[src/rtl/stopwatch_pkg.sv]
// Shared definitions for the stopwatch controller: the FSM state encoding,
// the default debounce length and a helper that says which states let the
// count strobe through to the digit counter.
// Optional feature macro used by this slice: STOPWATCH_LAP_EN.
package stopwatch_pkg;

    // Encoding is visible on the state output port, so the values are fixed.
    typedef enum logic [1:0] {
        ST_IDLE  = 2'd0,
        ST_RUN   = 2'd1,
        ST_PAUSE = 2'd2,
        ST_LAP   = 2'd3
    } state_t;

    // 10 ms of stable level at the 100 MHz system clock.
    localparam int DEBOUNCE_CYCLES_DEFAULT = 1_000_000;

    // The digit counter advances only while the stopwatch is timing.
    // LAP keeps counting underneath a frozen display.
    function automatic logic isCounting(input state_t s);
        return (s == ST_RUN) || (s == ST_LAP);
    endfunction

endpackage

[src/rtl/stopwatch_ctrl_btn_debounce.sv]
// btn_debounce: conditions one raw pushbutton for the stopwatch controller.
// A two-flop synchronizer removes metastability, a counter accepts a new
// level only after it has been seen continuously for DEBOUNCE_CYCLES cycles,
// and a registered edge detector turns each accepted press into a single
// one-cycle pulse. Releases produce no pulse.
// Optional feature macro of the enclosing design: STOPWATCH_LAP_EN (unused here).
module btn_debounce
    import stopwatch_pkg::*;
#(
    parameter int DEBOUNCE_CYCLES = DEBOUNCE_CYCLES_DEFAULT
) (
    input  logic i_clk,
    input  logic i_rst,
    input  logic i_btn,
    output logic o_level,
    output logic o_press
);

    // Counter only needs to reach DEBOUNCE_CYCLES-1; keep at least one bit.
    localparam int CW = (DEBOUNCE_CYCLES > 1) ? $clog2(DEBOUNCE_CYCLES) : 1;
    localparam logic [CW-1:0] LAST_COUNT = CW'(DEBOUNCE_CYCLES - 1);

    logic [1:0]    r_sync;
    logic [CW-1:0] r_count;
    logic          r_level;
    logic          r_levelDly;
    logic          r_press;
    logic          w_mismatch;

    assign w_mismatch = (r_sync[1] != r_level);

    // Bring the asynchronous button into the clock domain.
    always_ff @(posedge i_clk or posedge i_rst) begin
        if (i_rst) begin
            r_sync <= 2'b00;
        end else begin
            r_sync <= {r_sync[0], i_btn};
        end
    end

    // Count consecutive cycles the synchronized input disagrees with the
    // accepted level; any agreeing cycle (a bounce) restarts the count.
    always_ff @(posedge i_clk or posedge i_rst) begin
        if (i_rst) begin
            r_count <= '0;
            r_level <= 1'b0;
        end else if (!w_mismatch) begin
            r_count <= '0;
        end else if (r_count == LAST_COUNT) begin
            r_count <= '0;
            r_level <= r_sync[1];
        end else begin
            r_count <= r_count + CW'(1);
        end
    end

    // Registered rising-edge detect on the accepted level gives a clean
    // one-cycle press pulse that downstream logic can sample directly.
    always_ff @(posedge i_clk or posedge i_rst) begin
        if (i_rst) begin
            r_levelDly <= 1'b0;
            r_press    <= 1'b0;
        end else begin
            r_levelDly <= r_level;
            r_press    <= r_level & ~r_levelDly;
        end
    end

    assign o_level = r_level;
    assign o_press = r_press;

endmodule

[src/rtl/stopwatch_ctrl.sv]
// stopwatch_ctrl: control FSM for a stopwatch built from a 10 Hz tick
// generator, a BCD digit counter and a latching display. It debounces the
// start/stop, clear and lap buttons, steps IDLE/RUN/PAUSE/LAP, gates the
// count strobe, pulses the counter clear and freezes the display during LAP.
// Optional feature macro: STOPWATCH_LAP_EN enables the lap button, the LAP
// state and the hold output; without it btn_lap is ignored and hold is 0.
module stopwatch_ctrl
    import stopwatch_pkg::*;
#(
    parameter int DEBOUNCE_CYCLES = DEBOUNCE_CYCLES_DEFAULT
) (
    input  logic       clk_100MHz,
    input  logic       reset,
    input  logic       btn_start,
    input  logic       btn_clear,
    input  logic       btn_lap,
    input  logic       tick_in,
    output logic       tick_out,
    output logic       cnt_clr,
    output logic       hold,
    output logic [1:0] state
);

    state_t r_state;
    state_t w_stateNext;
    logic   w_clearTaken;
    logic   w_startPress;
    logic   w_clearPress;
    logic   w_lapPress;
    logic   w_unusedStartLevel;
    logic   w_unusedClearLevel;
    logic   r_tickOut;
    logic   r_cntClr;

    btn_debounce #(
        .DEBOUNCE_CYCLES(DEBOUNCE_CYCLES)
    ) u_startBtn (
        .i_clk   (clk_100MHz),
        .i_rst   (reset),
        .i_btn   (btn_start),
        .o_level (w_unusedStartLevel),
        .o_press (w_startPress)
    );

    btn_debounce #(
        .DEBOUNCE_CYCLES(DEBOUNCE_CYCLES)
    ) u_clearBtn (
        .i_clk   (clk_100MHz),
        .i_rst   (reset),
        .i_btn   (btn_clear),
        .o_level (w_unusedClearLevel),
        .o_press (w_clearPress)
    );

`ifdef STOPWATCH_LAP_EN
    logic w_unusedLapLevel;

    btn_debounce #(
        .DEBOUNCE_CYCLES(DEBOUNCE_CYCLES)
    ) u_lapBtn (
        .i_clk   (clk_100MHz),
        .i_rst   (reset),
        .i_btn   (btn_lap),
        .o_level (w_unusedLapLevel),
        .o_press (w_lapPress)
    );
`else
    logic w_unusedLapBtn;

    assign w_unusedLapBtn = btn_lap;
    assign w_lapPress     = 1'b0;
`endif

    // State register; the press pulse is sampled here, so the state moves
    // on the cycle after the pulse is seen.
    always_ff @(posedge clk_100MHz or posedge reset) begin
        if (reset) begin
            r_state <= ST_IDLE;
        end else begin
            r_state <= w_stateNext;
        end
    end

    // Next-state decode. Within each state the if/else order gives clear
    // priority over start over lap, but only among events that state
    // accepts, so an ignored clear in RUN/LAP never masks a start.
    always_comb begin
        w_stateNext  = r_state;
        w_clearTaken = 1'b0;
        case (r_state)
            ST_IDLE: begin
                if (w_clearPress) begin
                    w_clearTaken = 1'b1;
                end else if (w_startPress) begin
                    w_stateNext = ST_RUN;
                end
            end
            ST_RUN: begin
                if (w_startPress) begin
                    w_stateNext = ST_PAUSE;
                end else if (w_lapPress) begin
                    w_stateNext = ST_LAP;
                end
            end
            ST_PAUSE: begin
                if (w_clearPress) begin
                    w_stateNext  = ST_IDLE;
                    w_clearTaken = 1'b1;
                end else if (w_startPress) begin
                    w_stateNext = ST_RUN;
                end
            end
            ST_LAP: begin
                if (w_startPress) begin
                    w_stateNext = ST_PAUSE;
                end else if (w_lapPress) begin
                    w_stateNext = ST_RUN;
                end
            end
            default: begin
                w_stateNext = ST_IDLE;
            end
        endcase
    end

    // Count strobe is delayed one cycle and gated by the state in force
    // when tick_in was sampled, i.e. before any transition on that edge.
    always_ff @(posedge clk_100MHz or posedge reset) begin
        if (reset) begin
            r_tickOut <= 1'b0;
        end else begin
            r_tickOut <= tick_in & isCounting(r_state);
        end
    end

    // Counter clear is registered alongside the state so it lands on the
    // same edge the state register takes the clear transition.
    always_ff @(posedge clk_100MHz or posedge reset) begin
        if (reset) begin
            r_cntClr <= 1'b0;
        end else begin
            r_cntClr <= w_clearTaken;
        end
    end

`ifdef STOPWATCH_LAP_EN
    logic r_hold;

    // Hold follows the next state so it is high exactly while state is LAP.
    always_ff @(posedge clk_100MHz or posedge reset) begin
        if (reset) begin
            r_hold <= 1'b0;
        end else begin
            r_hold <= (w_stateNext == ST_LAP);
        end
    end

    assign hold = r_hold;
`else
    assign hold = 1'b0;
`endif

    assign tick_out = r_tickOut;
    assign cnt_clr  = r_cntClr;
    assign state    = r_state;

endmodule
[config.mk]
export PLATFORM = asap7
export DESIGN_NAME = stopwatch_ctrl
export DESIGN_NICKNAME = d
export VERILOG_FILES = /design/src/rtl/stopwatch_pkg.sv /design/src/rtl/stopwatch_ctrl_btn_debounce.sv /design/src/rtl/stopwatch_ctrl.sv
export SDC_FILE = /design/constraint.sdc
export NUM_CORES = 1
export LEC_CHECK = 0
export ABC_CLOCK_PERIOD_IN_PS = 665
export BUFFER_PORTS_ARGS = -buffer_cell BUFx2_ASAP7_75t_R
export CORE_UTILIZATION = 30
export CORNER = WC
export DETAILED_ROUTE_END_ITERATION = 10
export SYNTH_ARGS = -nofsm -noshare
export SYNTH_HDL_FRONTEND = slang
export SYNTH_SLANG_ARGS = --single-unit
[constraint.sdc]
# times in ps, capacitances in fF
create_clock -name clk_100MHz -period 665 [get_ports clk_100MHz]
set_clock_uncertainty 5 [all_clocks]
set_input_delay 33.25 -clock clk_100MHz [delete_from_list [all_inputs] [get_ports clk_100MHz]]
set_output_delay 33.25 -clock clk_100MHz [all_outputs]
set_load 5 [all_outputs]
==> impl_table.tex, run 1 <==
\begin{tabular}{lr}
\hline
Metric & Value \\
\hline
\multicolumn{2}{l}{\textbf{Layout}} \\
\quad Filler-free cell count of the finished design & 388 \\
\quad Ratio of cells with drive above 1 in the final layout & 24.7\% \\
\quad Diode insertion count for antenna repair & 0 \\
\quad Multi-input combinational cell area & 16.2 µm² \\
\quad Sequential Area & 20.5 µm² \\
\quad Number of nets in the final layout & 309 \\
\quad Synthesis-to-layout area growth & 13.1\% \\
\quad Fill cells & 606 \\
\multicolumn{2}{l}{\textbf{GRT}} \\
\quad Largest net degree at the start of global routing & 32 \\
\quad Global-route total usage across every layer & under 10\% \\
\quad Vias in the first global route & 2072 \\
\quad Total overflow reported by the global router & 0 \\
\quad Wire length of the first global-routing pass & 959 µm \\
\multicolumn{2}{l}{\textbf{Power and ir drop}} \\
\quad Sequential power share & 50.6\% \\
\quad Gate power share & under 10\% \\
\quad Leak Pwr & just under 400 nW \\
\quad Sw Ratio & $\sim$32\% \\
\quad Internal portion of total power & 0.0599 mW \\
\quad IR drop worst, VDD & 0.000850 V \\
\quad Total power divided by cell area & approximately 2000 nW/µm² \\
\quad Switching Power & approximately 0.029 mW \\
\quad Clock share of power & 40.7\% \\
\multicolumn{2}{l}{\textbf{Timing}} \\
\quad Max Clk Rate & 2120 MHz \\
\quad Relative slew slack & 34.0\% \\
\quad Fin Hold WS & 12.5 ps \\
\quad Max Transition Viols Final & 0 \\
\quad Final setup viols & 0 \\
\quad Unrepaired setup endpoints after global routing & false \\
\quad Count of final hold-check violations & 0 \\
\quad Least-Margin Pin Slew & roughly 210 ps \\
\quad Fin crit period & 473 ps \\
\quad Tcrit/Tclk final & a little under three quarters \\
\quad Setup\_tns & 0 ps \\
\multicolumn{2}{l}{\textbf{Synth}} \\
\quad Xor-xnor portion of the synthesized cell area & about 3.3\% \\
\quad Share of the synthesized area in compound gates (AO/OA/AOI/OAI) & 13.4\% \\
\quad Largest family of logic cells by synthesized area & simple AND/OR/NAND/NOR gates \\
\quad Mean Syn Cell Area & 0.163 µm² \\
\quad Cell types with the largest area share after synthesis & DFFASRHQNx1 (52\%), AND3x1 (4.2\%), OAI21x1 (3.5\%) \\
\quad Share of the yosys chip area belonging to registers & between 50\% and 60\% \\
\quad Synthesized-area fraction occupied by adder cells & 0\% \\
\quad Post-Syn Area & 39.4 µm² \\
\quad Total of warnings raised by yosys & 1 \\
\quad Flip-flop and latch count after synthesis & 54 \\
\quad Simple-gate share of the synthesized area & $\sim$24\% \\
\quad Count of unique library cells instantiated by Yosys & 34 \\
\quad Portion of synthesized cell area occupied by the leading cell type & 51.9\% \\
\quad Post-synthesis cell count & 242 \\
\quad Library cell occupying the most area in the post-synthesis netlist & DFFASRHQNx1 \\
\multicolumn{2}{l}{\textbf{Worst setup path}} \\
\quad Cells along the critical path & OR4x1, OR3x1, XOR2x2, AND2x2 \\
\quad Type of element capturing the critical path & register \\
\quad Largest fanout of any net on the critical path & 10 \\
\quad Sort of element at the start of the critical path & register \\
\quad CP Class & reg2reg \\
\quad Number of cells traversed by the worst register-to-register path & 4 \\
\quad Master of the slowest instance on the critical path & DFFASRHQNx1 \\
\quad Required @ worst endpoint & a little over 700 ps \\
\quad Delay contributed by the slowest stage of the critical path & 128 ps \\
\quad Worst endpoint data arrival time & 532 ps \\
\multicolumn{2}{l}{\textbf{Detailed routing}} \\
\quad Highest signal layer in the routed design & M5 \\
\quad Wire length the detailed router placed on M2 & 253 µm \\
\quad Wire length on M3 & between 200 and 300 µm \\
\quad Number of remaining DRC errors & 0 \\
\quad Wire length reported by the detailed router & 573 µm \\
\quad Remaining antenna violation count after routing & 0 \\
\quad Initial DRC Count & 62 \\
\quad Wire per inst & 1.48 µm \\
\quad Vias after detailed routing & 2337 \\
\quad First-pass iteration count of the detailed router & 2 \\
\quad Mean number of vias per cell & around 6 \\
\quad Detail Route M4 WL & between 30 and 40 µm \\
\multicolumn{2}{l}{\textbf{Run status}} \\
\quad Outcome & complete, no violations \\
\multicolumn{2}{l}{\textbf{Die}} \\
\quad Effective utilization at floorplan & 30.5\% \\
\quad Die Outline Area & 181 µm² \\
\quad Die span in y & 13.5 µm \\
\quad Number of placement rows & 42 \\
\quad Boundary Pins & 11 \\
\quad Chip width & 13.5 µm \\
\quad Std-Cell Core Area & 129 µm² \\
\multicolumn{2}{l}{\textbf{Clock network}} \\
\quad Inserted Clock Buffers & 5 \\
\quad Total number of H-tree levels & 2 \\
\quad Maximum root-to-sink buffer count & 2 \\
\quad CTS sink count & 54 \\
\quad Clock Pin Slew Worst Setup and Hold Paths & $\sim$44 ps \\
\quad Clock tree from TritonCTS & built \\
\quad Worst-skew pair later-pin latency & 86 ps \\
\quad Master cell of the clock root buffer & BUFx4 \\
\multicolumn{2}{l}{\textbf{Placed design}} \\
\quad Placed cells & between 300 and 400 \\
\quad Detail Placement HPWL & 392 µm \\
\quad Gp weighted congestion & about 0.5 \\
\quad Buffers added on ports & 8 \\
\multicolumn{2}{l}{\textbf{Flow run}} \\
\quad Number of max-cap violations & 0 \\
\multicolumn{2}{l}{\textbf{Min path}} \\
\quad Worst min-delay path class & in2async \\
\hline
\end{tabular}
## worst max-delay path, delay by kind of cell (launching register included)
kind / cells / cell delay, ps
AND/OR/NAND/NOR: 3 / 243
flip-flops: 1 / 128
XOR/XNOR: 1 / 72
## worst paths after layout
path	start	end	slack, ps
worst min register to register	u_startBtn.r_sync[0]	u_startBtn.r_sync[1]	62
worst min-delay path	reset	u_startBtn.r_count[12]	13
worst max-delay path	u_startBtn.r_count[0]	u_startBtn.r_count[12]	192
min in group clk_100MHz	btn_clear	u_clearBtn.r_sync[0]	17
max in group asynchronous	reset	u_startBtn.r_count[1]	454
worst max register to register	u_startBtn.r_count[0]	u_startBtn.r_count[12]	192
## repair_timing
item                       CTS  global route
setup endpoints to repair    0             0
setup buffers                0             0
resized for setup            0             0
hold buffers                 9             0
hold endpoints to repair    33             0
## stage by stage
| stage | area [µm²] | worst slack (ps) | power [mW] | util [%] |
|---|---|---|---|---|
| after floorplan | 41.8 | 236 | 0.0526 | - |
| after global placement | 43.2 | 199 | 0.0536 | 33.5 |
| after detailed placement | 43.2 | 197 | 0.0536 | 33.5 |
| after CTS | 44.6 | 195 | 0.0904 | 34.5 |
| after global routing | 44.6 | 182 | 0.0931 | 34.5 |
| final | 44.6 | 192 | 0.0890 | 34.5 |
## power groups by stage
stage / combinational [mW] / clock [mW] / sequential (mW)
2_1_floorplan: 0.00628 / 0 / 0.0464
3_3_place_gp: 0.00710 / 0 / 0.0465
3_5_place_dp: 0.00709 / 0 / 0.0465
4_1_cts: 0.00778 / 0.0376 / 0.0450
5_1_grt: 0.00834 / 0.0397 / 0.0451
6_report: 0.00778 / 0.0362 / 0.0450
## layer usage
metal | GRT usage (%) | vias to the layer above
M7 | 0 | -
M4 | 1.13 | 9
M6 | 0 | 0
M3 | 7.51 | 77
M1 | - | 892
M2 | 10.1 | 1359
M5 | 1.32 | 0
## placed cells by master (no fill, tap or decap), types with 4 or more instances in the layout
cell / synthesis / routed
NAND2x1: 13 / 13
INVx1: 24 / 23
AND4x1: 5 / 5
OR2x2: 6 / 6
OA211x2: 8 / 8
OAI21x1: 12 / 12
BUFx4: 0 / 5
BUFx2: 9 / 20
TIEHIx1: 1 / 54
OR3x1: 12 / 12
NOR2x1: 11 / 11
AO31x2: 5 / 5
AND3x1: 19 / 19
OR5x1: 5 / 5
DFFASRHQNx1: 54 / 54
AND2x2: 8 / 8
OR4x1: 8 / 8
OA21x2: 4 / 4
XOR2x2: 5 / 5
## sequential cells by signal, summed over array words and instances, names as in the netlist
name / count
tick_out: 1
u_clearBtn.r_sync: 2
u_startBtn.o_level: 1
cnt_clr: 1
u_clearBtn.r_count: 20
u_clearBtn.o_level: 1
u_clearBtn.r_levelDly: 1
u_clearBtn.o_press: 1
u_startBtn.r_sync: 2
u_startBtn.r_count: 20
state: 2
u_startBtn.r_levelDly: 1
u_startBtn.o_press: 1
## synthesized netlist by cell type (all sizes together)
master,number
XNOR2,3
NAND2,13
XOR2,5
NAND3,2
AO31,5
OR5,5
AND3,20
NOR3,3
TIELO,1
NOR2,11
OR2,8
OR4,10
OAI21,12
OA21,4
BUF,17
AND4,6
AND5,1
OR3,12
TIEHI,1
DFFASRHQN,54
INV,24
AO21,3
OA31,3
AND2,8
AOI21,1
AOI211,2
OA211,8
## layout make-up
cell class	count	share of cell area, %
Tap cell	84	5.49
Clock inverter	1	0.163
Inverter	24	2.39
Tie cell	55	5.39
Multi-Input combinational cell	145	36.3
Sequential cell	54	45.9
Clock buffer	7	1.47
Timing Repair Buffer	18	2.94
## kinds of logic (layout without fill, tap and decap cells)
kind of cell / Yosys count / after routing
flops: 54 / 54
simple gates: 99 / 99
other cells: 2 / 55
buf+inv: 41 / 50
xor+xnor: 8 / 8
compound gates: 38 / 38
No activity file was read; power rests on OpenSTA's default activity.
==> run 2: changes to the inputs <==
Settings changed: ABC_CLOCK_PERIOD_IN_PS 665 to 490.
Clock period 665 ps to 490 ps, I/O delays scaled along.
==> impl_table.tex, run 2 (same netlist as run 1, synthesis figures left out) <==
\begin{tabular}{lr}
\hline
Metric & Value \\
\hline
\multicolumn{2}{l}{\textbf{Worst setup path}} \\
\quad Largest fanout of any net on the critical path & 10 \\
\quad Required @ worst endpoint & around 550 ps \\
\quad Master of the slowest instance on the critical path & OR5x1 \\
\quad Type of element capturing the critical path & register \\
\quad Cells along the critical path & OR5x1, OR3x1, OAI21x1, OA211x2 \\
\quad Delay contributed by the slowest stage of the critical path & 120 ps \\
\quad Sort of element at the start of the critical path & register \\
\quad Worst endpoint data arrival time & 492 ps \\
\quad CP Class & reg2reg \\
\multicolumn{2}{l}{\textbf{Clock network}} \\
\quad CTS sink count & 54 \\
\quad Worst-skew pair later-pin latency & 86 ps \\
\quad Maximum root-to-sink buffer count & 2 \\
\quad Inserted Clock Buffers & 5 \\
\quad Clock tree from TritonCTS & built \\
\quad Count of instances resized after the clock tree is built & 0 \\
\quad Clock Pin Slew Worst Setup and Hold Paths & $\sim$41 ps \\
\quad Master cell of the clock root buffer & BUFx4 \\
\quad Total number of H-tree levels & 2 \\
\multicolumn{2}{l}{\textbf{Layout}} \\
\quad Fill cells & 653 \\
\quad Number of nets in the final layout & 320 \\
\quad Core utilization of the finished layout & 35.3\% \\
\quad Synthesis-to-layout area growth & 15.8\% \\
\quad Biggest regs & u\_clearBtn.r\_count x20, u\_startBtn.r\_count x20 \\
\quad Ratio of cells with drive above 1 in the final layout & approximately 27\% \\
\quad Diode insertion count for antenna repair & 0 \\
\quad Commonest cells after routing, fill and taps aside & DFFASRHQNx1 (54), TIEHIx1 (54), BUFx2 (29) \\
\multicolumn{2}{l}{\textbf{Power and ir drop}} \\
\quad Gate power share & 9.2\% \\
\quad Overall power consumption & 0.132 mW \\
\quad Total power divided by cell area & between 2000 and 3000 nW/µm² \\
\quad Sw Ratio & approximately 30\% \\
\quad Switching Power & 0.0398 mW \\
\quad Internal portion of total power & 0.0918 mW \\
\quad Clock share of power & 45.0\% \\
\quad IR drop worst, VDD & 0.00112 V \\
\quad Sequential power share & 45.8\% \\
\quad Leak Pwr & 408 nW \\
\multicolumn{2}{l}{\textbf{Detailed routing}} \\
\quad Mean number of vias per cell & 5.95 \\
\quad Remaining antenna violation count after routing & 0 \\
\quad Vias after detailed routing & $\sim$2400 \\
\quad Wire per inst & about 1.5 µm \\
\quad Number of remaining DRC errors & 0 \\
\quad Wire length reported by the detailed router & 600 µm \\
\quad First-pass iteration count of the detailed router & 3 \\
\quad Initial DRC Count & 85 \\
\multicolumn{2}{l}{\textbf{Die}} \\
\quad Std-Cell Core Area & 129 µm² \\
\quad Effective utilization at floorplan & 30.5\% \\
\quad Boundary Pins & 11 \\
\quad Number of placement rows & 42 \\
\quad Die span in y & 13.5 µm \\
\quad Chip width & 13.5 µm \\
\quad Die Outline Area & 181 µm² \\
\multicolumn{2}{l}{\textbf{Flow run}} \\
\quad Number of max-cap violations & 0 \\
\multicolumn{2}{l}{\textbf{Timing}} \\
\quad Final setup viols & 0 \\
\quad Tcrit/Tclk final & 88.9\% \\
\quad Unrepaired setup endpoints after global routing & false \\
\quad Max Clk Rate & about 2300 MHz \\
\quad Relative slew slack & 40.6\% \\
\quad Least-Margin Pin Slew & 190 ps \\
\quad Setup\_tns & 0 ps \\
\quad Fin crit period & around 440 ps \\
\quad Max Transition Viols Final & 0 \\
\quad Count of final hold-check violations & 0 \\
\multicolumn{2}{l}{\textbf{GRT}} \\
\quad Wire length of the first global-routing pass & 1.04 mm \\
\quad Global-route total usage across every layer & under 10\% \\
\quad Total overflow reported by the global router & 0 \\
\quad Largest net degree at the start of global routing & 43 \\
\quad Vias in the first global route & between 2000 and 2500 \\
\multicolumn{2}{l}{\textbf{Run status}} \\
\quad Outcome & complete, no violations \\
\multicolumn{2}{l}{\textbf{Placed design}} \\
\quad Buffers added on ports & 8 \\
\quad Detail Placement HPWL & between 400 and 500 µm \\
\quad Gp weighted congestion & between 0.5 and 0.6 \\
\multicolumn{2}{l}{\textbf{Min path}} \\
\quad Worst min-delay path class & in2reg \\
\hline
\end{tabular}
-- run 2: cell count changes in the layout (fill, tap and decap cells not counted) --
cell	change
BUFx3	+1
BUFx10	+1
INVx3	-1
BUFx8	+1
BUFx2	+9
-- run 2: power groups by stage --
| stage | Combinational (mW) | Clock [mW] | Sequential, mW |
|---|---|---|---|
| CTS | 0.0122 | 0.0611 | 0.0604 |
| finish | 0.0122 | 0.0594 | 0.0604 |
| floorplan | 0.00841 | 0 | 0.0629 |
| global placement | 0.0109 | 0 | 0.0624 |
| global route | 0.0131 | 0.0641 | 0.0604 |
| detailed placement | 0.0110 | 0 | 0.0624 |
-- run 2: metrics by stage --
step / hold slack (ps) / setup WS, ps / instance area [µm²] / std cells
floorplan: 0.643 / 60.7 / 41.8 / 295
global placement: 26.6 / 61.4 / 43.9 / 380
detailed placement: 26.8 / 56.3 / 43.9 / 380
CTS: 4.11 / 54.3 / 45.7 / 399
global route: 2.07 / 37.0 / 45.7 / 399
finish: 6.38 / 54.4 / 45.7 / 399
-- run 2: what timing repair did --
action	CTS	global route
setup buffers	0	0
hold buffers	11	0
hold endpoints to repair	15	0
-- run 2: critical path: cells and delay by family, from the launching register on --
kind	cells	cell delay, ps
flip-flops	1	109
AND/OR/NAND/NOR	2	222
AO/OA/AOI/OAI	2	74
-- run 2: worst paths after layout --
kind / start / endpoint / slack (ps) / cells after the start
worst max-delay path: u_clearBtn.r_count[3] / u_clearBtn.r_count[14] / 54 / 4
worst min-delay path: btn_start / u_startBtn.r_sync[0] / 6 / 4
worst max register to register: u_clearBtn.r_count[3] / u_clearBtn.r_count[14] / 54 / 4
worst min register to register: u_startBtn.r_sync[0] / u_startBtn.r_sync[1] / 60 / 1
max in group asynchronous: reset / u_startBtn.r_count[3] / 377 / 5
min in group asynchronous: reset / u_clearBtn.r_count[10] / 23 / 5
-- run 2: cell type report --
class                      count  area (µm²)  share of cell area (%)
timing repair buffer          29        2.13                    4.66
clock buffer                   8       0.962                    2.11
sequential                    54        20.5                    44.8
tie                           55        2.41                    5.27
multi-input combinational    145        16.2                    35.4
tap                           84        2.45                    5.36
inverter                      24        1.06                    2.33
-- run 2: per-layer routing --
metal  wire length (µm)  part of all wire [%]  track usage, %  up-vias
M7                    0                     0               0        -
M1                    -                     -               -      914
M4                   30                   5.0            1.13        8
M3                  294                    49            8.46       73
M2                  263                    44            10.3     1380
M6                    0                     0               0        0
M5                   11                   1.8            1.45        0
==> run 3: changes to the inputs <==
Settings changed: ABC_CLOCK_PERIOD_IN_PS 490 to 435, CTS_CLUSTER_DIAMETER set to 8.
Clock period 490 ps to 435 ps, I/O delays scaled along.
==> impl_table.tex, run 3 (same netlist as run 1, synthesis figures left out) <==
\begin{tabular}{lr}
\hline
Metric & Value \\
\hline
\multicolumn{2}{l}{\textbf{Placed design}} \\
\quad Gp weighted congestion & approximately 0.51 \\
\quad Detail Placement HPWL & 428 µm \\
\quad Buffers added on ports & 8 \\
\quad Post-placement worst setup slack & a little over 8 ps \\
\multicolumn{2}{l}{\textbf{Detailed routing}} \\
\quad Wire per inst & 1.43 µm \\
\quad Remaining antenna violation count after routing & 0 \\
\quad Initial DRC Count & 54 \\
\quad Number of remaining DRC errors & 0 \\
\quad Wire length on M3 & roughly 300 µm \\
\quad Wire length reported by the detailed router & around 600 µm \\
\quad Wire length the detailed router placed on M2 & 261 µm \\
\quad Detail Route M4 WL & 28 µm \\
\quad First-pass iteration count of the detailed router & 2 \\
\quad Mean number of vias per cell & around 5.7 \\
\quad Vias after detailed routing & 2409 \\
\multicolumn{2}{l}{\textbf{Timing}} \\
\quad Fin crit period & approximately 420 ps \\
\quad Final setup viols & 0 \\
\quad Setup\_tns & 0 ps \\
\quad Relative slew slack & approximately 31\% \\
\quad Least-Margin Pin Slew & 222 ps \\
\quad Worst-case setup margin in the final layout & 11.9 ps \\
\quad Count of final hold-check violations & 0 \\
\quad Unrepaired setup endpoints after global routing & false \\
\quad Max Transition Viols Final & 0 \\
\quad Max Clk Rate & $\sim$2400 MHz \\
\quad Tcrit/Tclk final & 97.3\% \\
\multicolumn{2}{l}{\textbf{Clock network}} \\
\quad CTS sink count & between 50 and 60 \\
\quad Total number of H-tree levels & 2 \\
\quad Clock Pin Slew Worst Setup and Hold Paths & 44 ps \\
\quad Clock tree from TritonCTS & built \\
\quad Inserted Clock Buffers & 5 \\
\quad Master cell of the clock root buffer & BUFx4 \\
\quad Maximum root-to-sink buffer count & 2 \\
\quad Worst-skew pair later-pin latency & 85 ps \\
\multicolumn{2}{l}{\textbf{Worst setup path}} \\
\quad Largest fanout of any net on the critical path & 7 \\
\quad Sort of element at the start of the critical path & register \\
\quad Delay-heaviest family, CP & simple AND/OR/NAND/NOR gates \\
\quad Type of element capturing the critical path & register \\
\quad Delay contributed by the slowest stage of the critical path & 112 ps \\
\quad Number of buffers and inverters on the critical path & 1 \\
\quad Worst endpoint data arrival time & around 480 ps \\
\quad CP Class & reg2reg \\
\quad Master of the slowest instance on the critical path & OR5x2 \\
\quad Cells along the critical path & OR5x2, BUFx2, NOR3x1, AO31x2, OA211x2 \\
\quad Required @ worst endpoint & between 400 and 500 ps \\
\multicolumn{2}{l}{\textbf{Die}} \\
\quad Die Outline Area & 181 µm² \\
\quad Effective utilization at floorplan & 30.5\% \\
\quad Boundary Pins & 11 \\
\quad Die span in y & 13.5 µm \\
\quad Std-Cell Core Area & 129 µm² \\
\quad Number of placement rows & 42 \\
\quad Chip width & 13.5 µm \\
\multicolumn{2}{l}{\textbf{Layout}} \\
\quad Commonest cells after routing, fill and taps aside & DFFASRHQNx1 (54), TIEHIx1 (54), BUFx2 (47) \\
\quad Biggest regs & u\_clearBtn.r\_count x20, u\_startBtn.r\_count x20 \\
\quad Ratio of cells with drive above 1 in the final layout & 31.9\% \\
\quad Number of nets in the final layout & 340 \\
\quad Diode insertion count for antenna repair & 0 \\
\quad Synthesis-to-layout area growth & 19.7\% \\
\multicolumn{2}{l}{\textbf{GRT}} \\
\quad Vias in the first global route & 2170 \\
\quad Total overflow reported by the global router & 0 \\
\quad Largest net degree at the start of global routing & 32 \\
\quad Wire length of the first global-routing pass & 1.00 mm \\
\quad Global-route total usage across every layer & 4.24\% \\
\multicolumn{2}{l}{\textbf{Min path}} \\
\quad Worst min-delay path class & in2async \\
\multicolumn{2}{l}{\textbf{Flow run}} \\
\quad Number of max-cap violations & 0 \\
\multicolumn{2}{l}{\textbf{Run status}} \\
\quad Outcome & complete, no violations \\
\multicolumn{2}{l}{\textbf{Power and ir drop}} \\
\quad IR drop worst, VDD & between 0.001 and 0.0015 V \\
\quad Leak Pwr & 441 nW \\
\quad Total power divided by cell area & 3150 nW/µm² \\
\hline
\end{tabular}
run 3: cell count changes in the layout (fill, tap and decap cells not counted), sizes merged:
cell and change:
BUF +19, INV +1
run 3: path summary, 6_finish.rpt:
| path | startpoint | slack, ps | depth (start not counted) | to |
|---|---|---|---|---|
| hold reg to reg | u_clearBtn.r_sync[0] | 62 | 1 | u_clearBtn.r_sync[1] |
| max in group asynchronous | reset | 281 | 4 | u_startBtn.r_count[7] |
| hold / removal | reset | 6 | 3 | u_clearBtn.r_sync[0] |
| setup reg to reg | u_clearBtn.r_count[4] | 12 | 5 | u_clearBtn.r_count[18] |
| min in group clk_100MHz | tick_in | 6 | 4 | tick_out |
| setup / recovery | u_clearBtn.r_count[4] | 12 | 5 | u_clearBtn.r_count[18] |
run 3: power breakdown:
| part | switching (mW) | internal, mW | leakage [nW] |
|---|---|---|---|
| Clock | 0.0356 | 0.0309 | 17.2 |
| Sequential | 0.000758 | 0.0670 | 101 |
| Combinational | 0.00891 | 0.00515 | 323 |
run 3: routing by layer:
layer | vias up | part of all wire, % | track usage [%]
M1 | 954 | - | -
M2 | 1394 | 44 | 10.1
M3 | 56 | 50 | 8.27
M4 | 5 | 4.7 | 1.28
M5 | 0 | 1.3 | 1.04
M6 | 0 | 0 | 0
M7 | - | 0 | 0
run 3: repair_timing:
| item | CTS | global route |
|---|---|---|
| endpoints found under the setup margin | 0 | 5 |
| hold buffers | 9 | 2 |
| endpoints found under the hold margin | 33 | 2 |
| setup buffers | 0 | 1 |
| gates resized for setup | 0 | 1 |
run 3: stage by stage:
stage,hold WS (ps),cell area [µm²],instances,util [%],power [mW]
floorplan,-2.11,41.8,295,-,0.0803
global placement,23.7,45.4,399,35.1,0.0831
detailed placement,23.7,45.4,399,35.1,0.0832
CTS,0.394,47.0,416,36.4,0.151
global route,1.67,47.2,419,36.5,0.155
finish,5.86,47.2,419,36.5,0.149
run 3: final cells by class:
| cell class | count | area, µm² |
|---|---|---|
| well taps | 84 | 2.45 |
| tie cells | 55 | 2.41 |
| clock inverters | 1 | 0.0875 |
| clock buffers | 7 | 0.889 |
| repair buffers | 49 | 3.66 |
| flip-flops and latches | 54 | 20.5 |
| fillers | 631 | 82.0 |
| inverters | 24 | 1.06 |
| multi-input cells | 145 | 16.2 |
run 3: worst register-to-register path, stage by stage (launching register included):
cell and delay, ps:
DFFASRHQNx1 100, OR5x2 112, BUFx2 47, NOR3x1 50, AO31x2 46, OA211x2 38
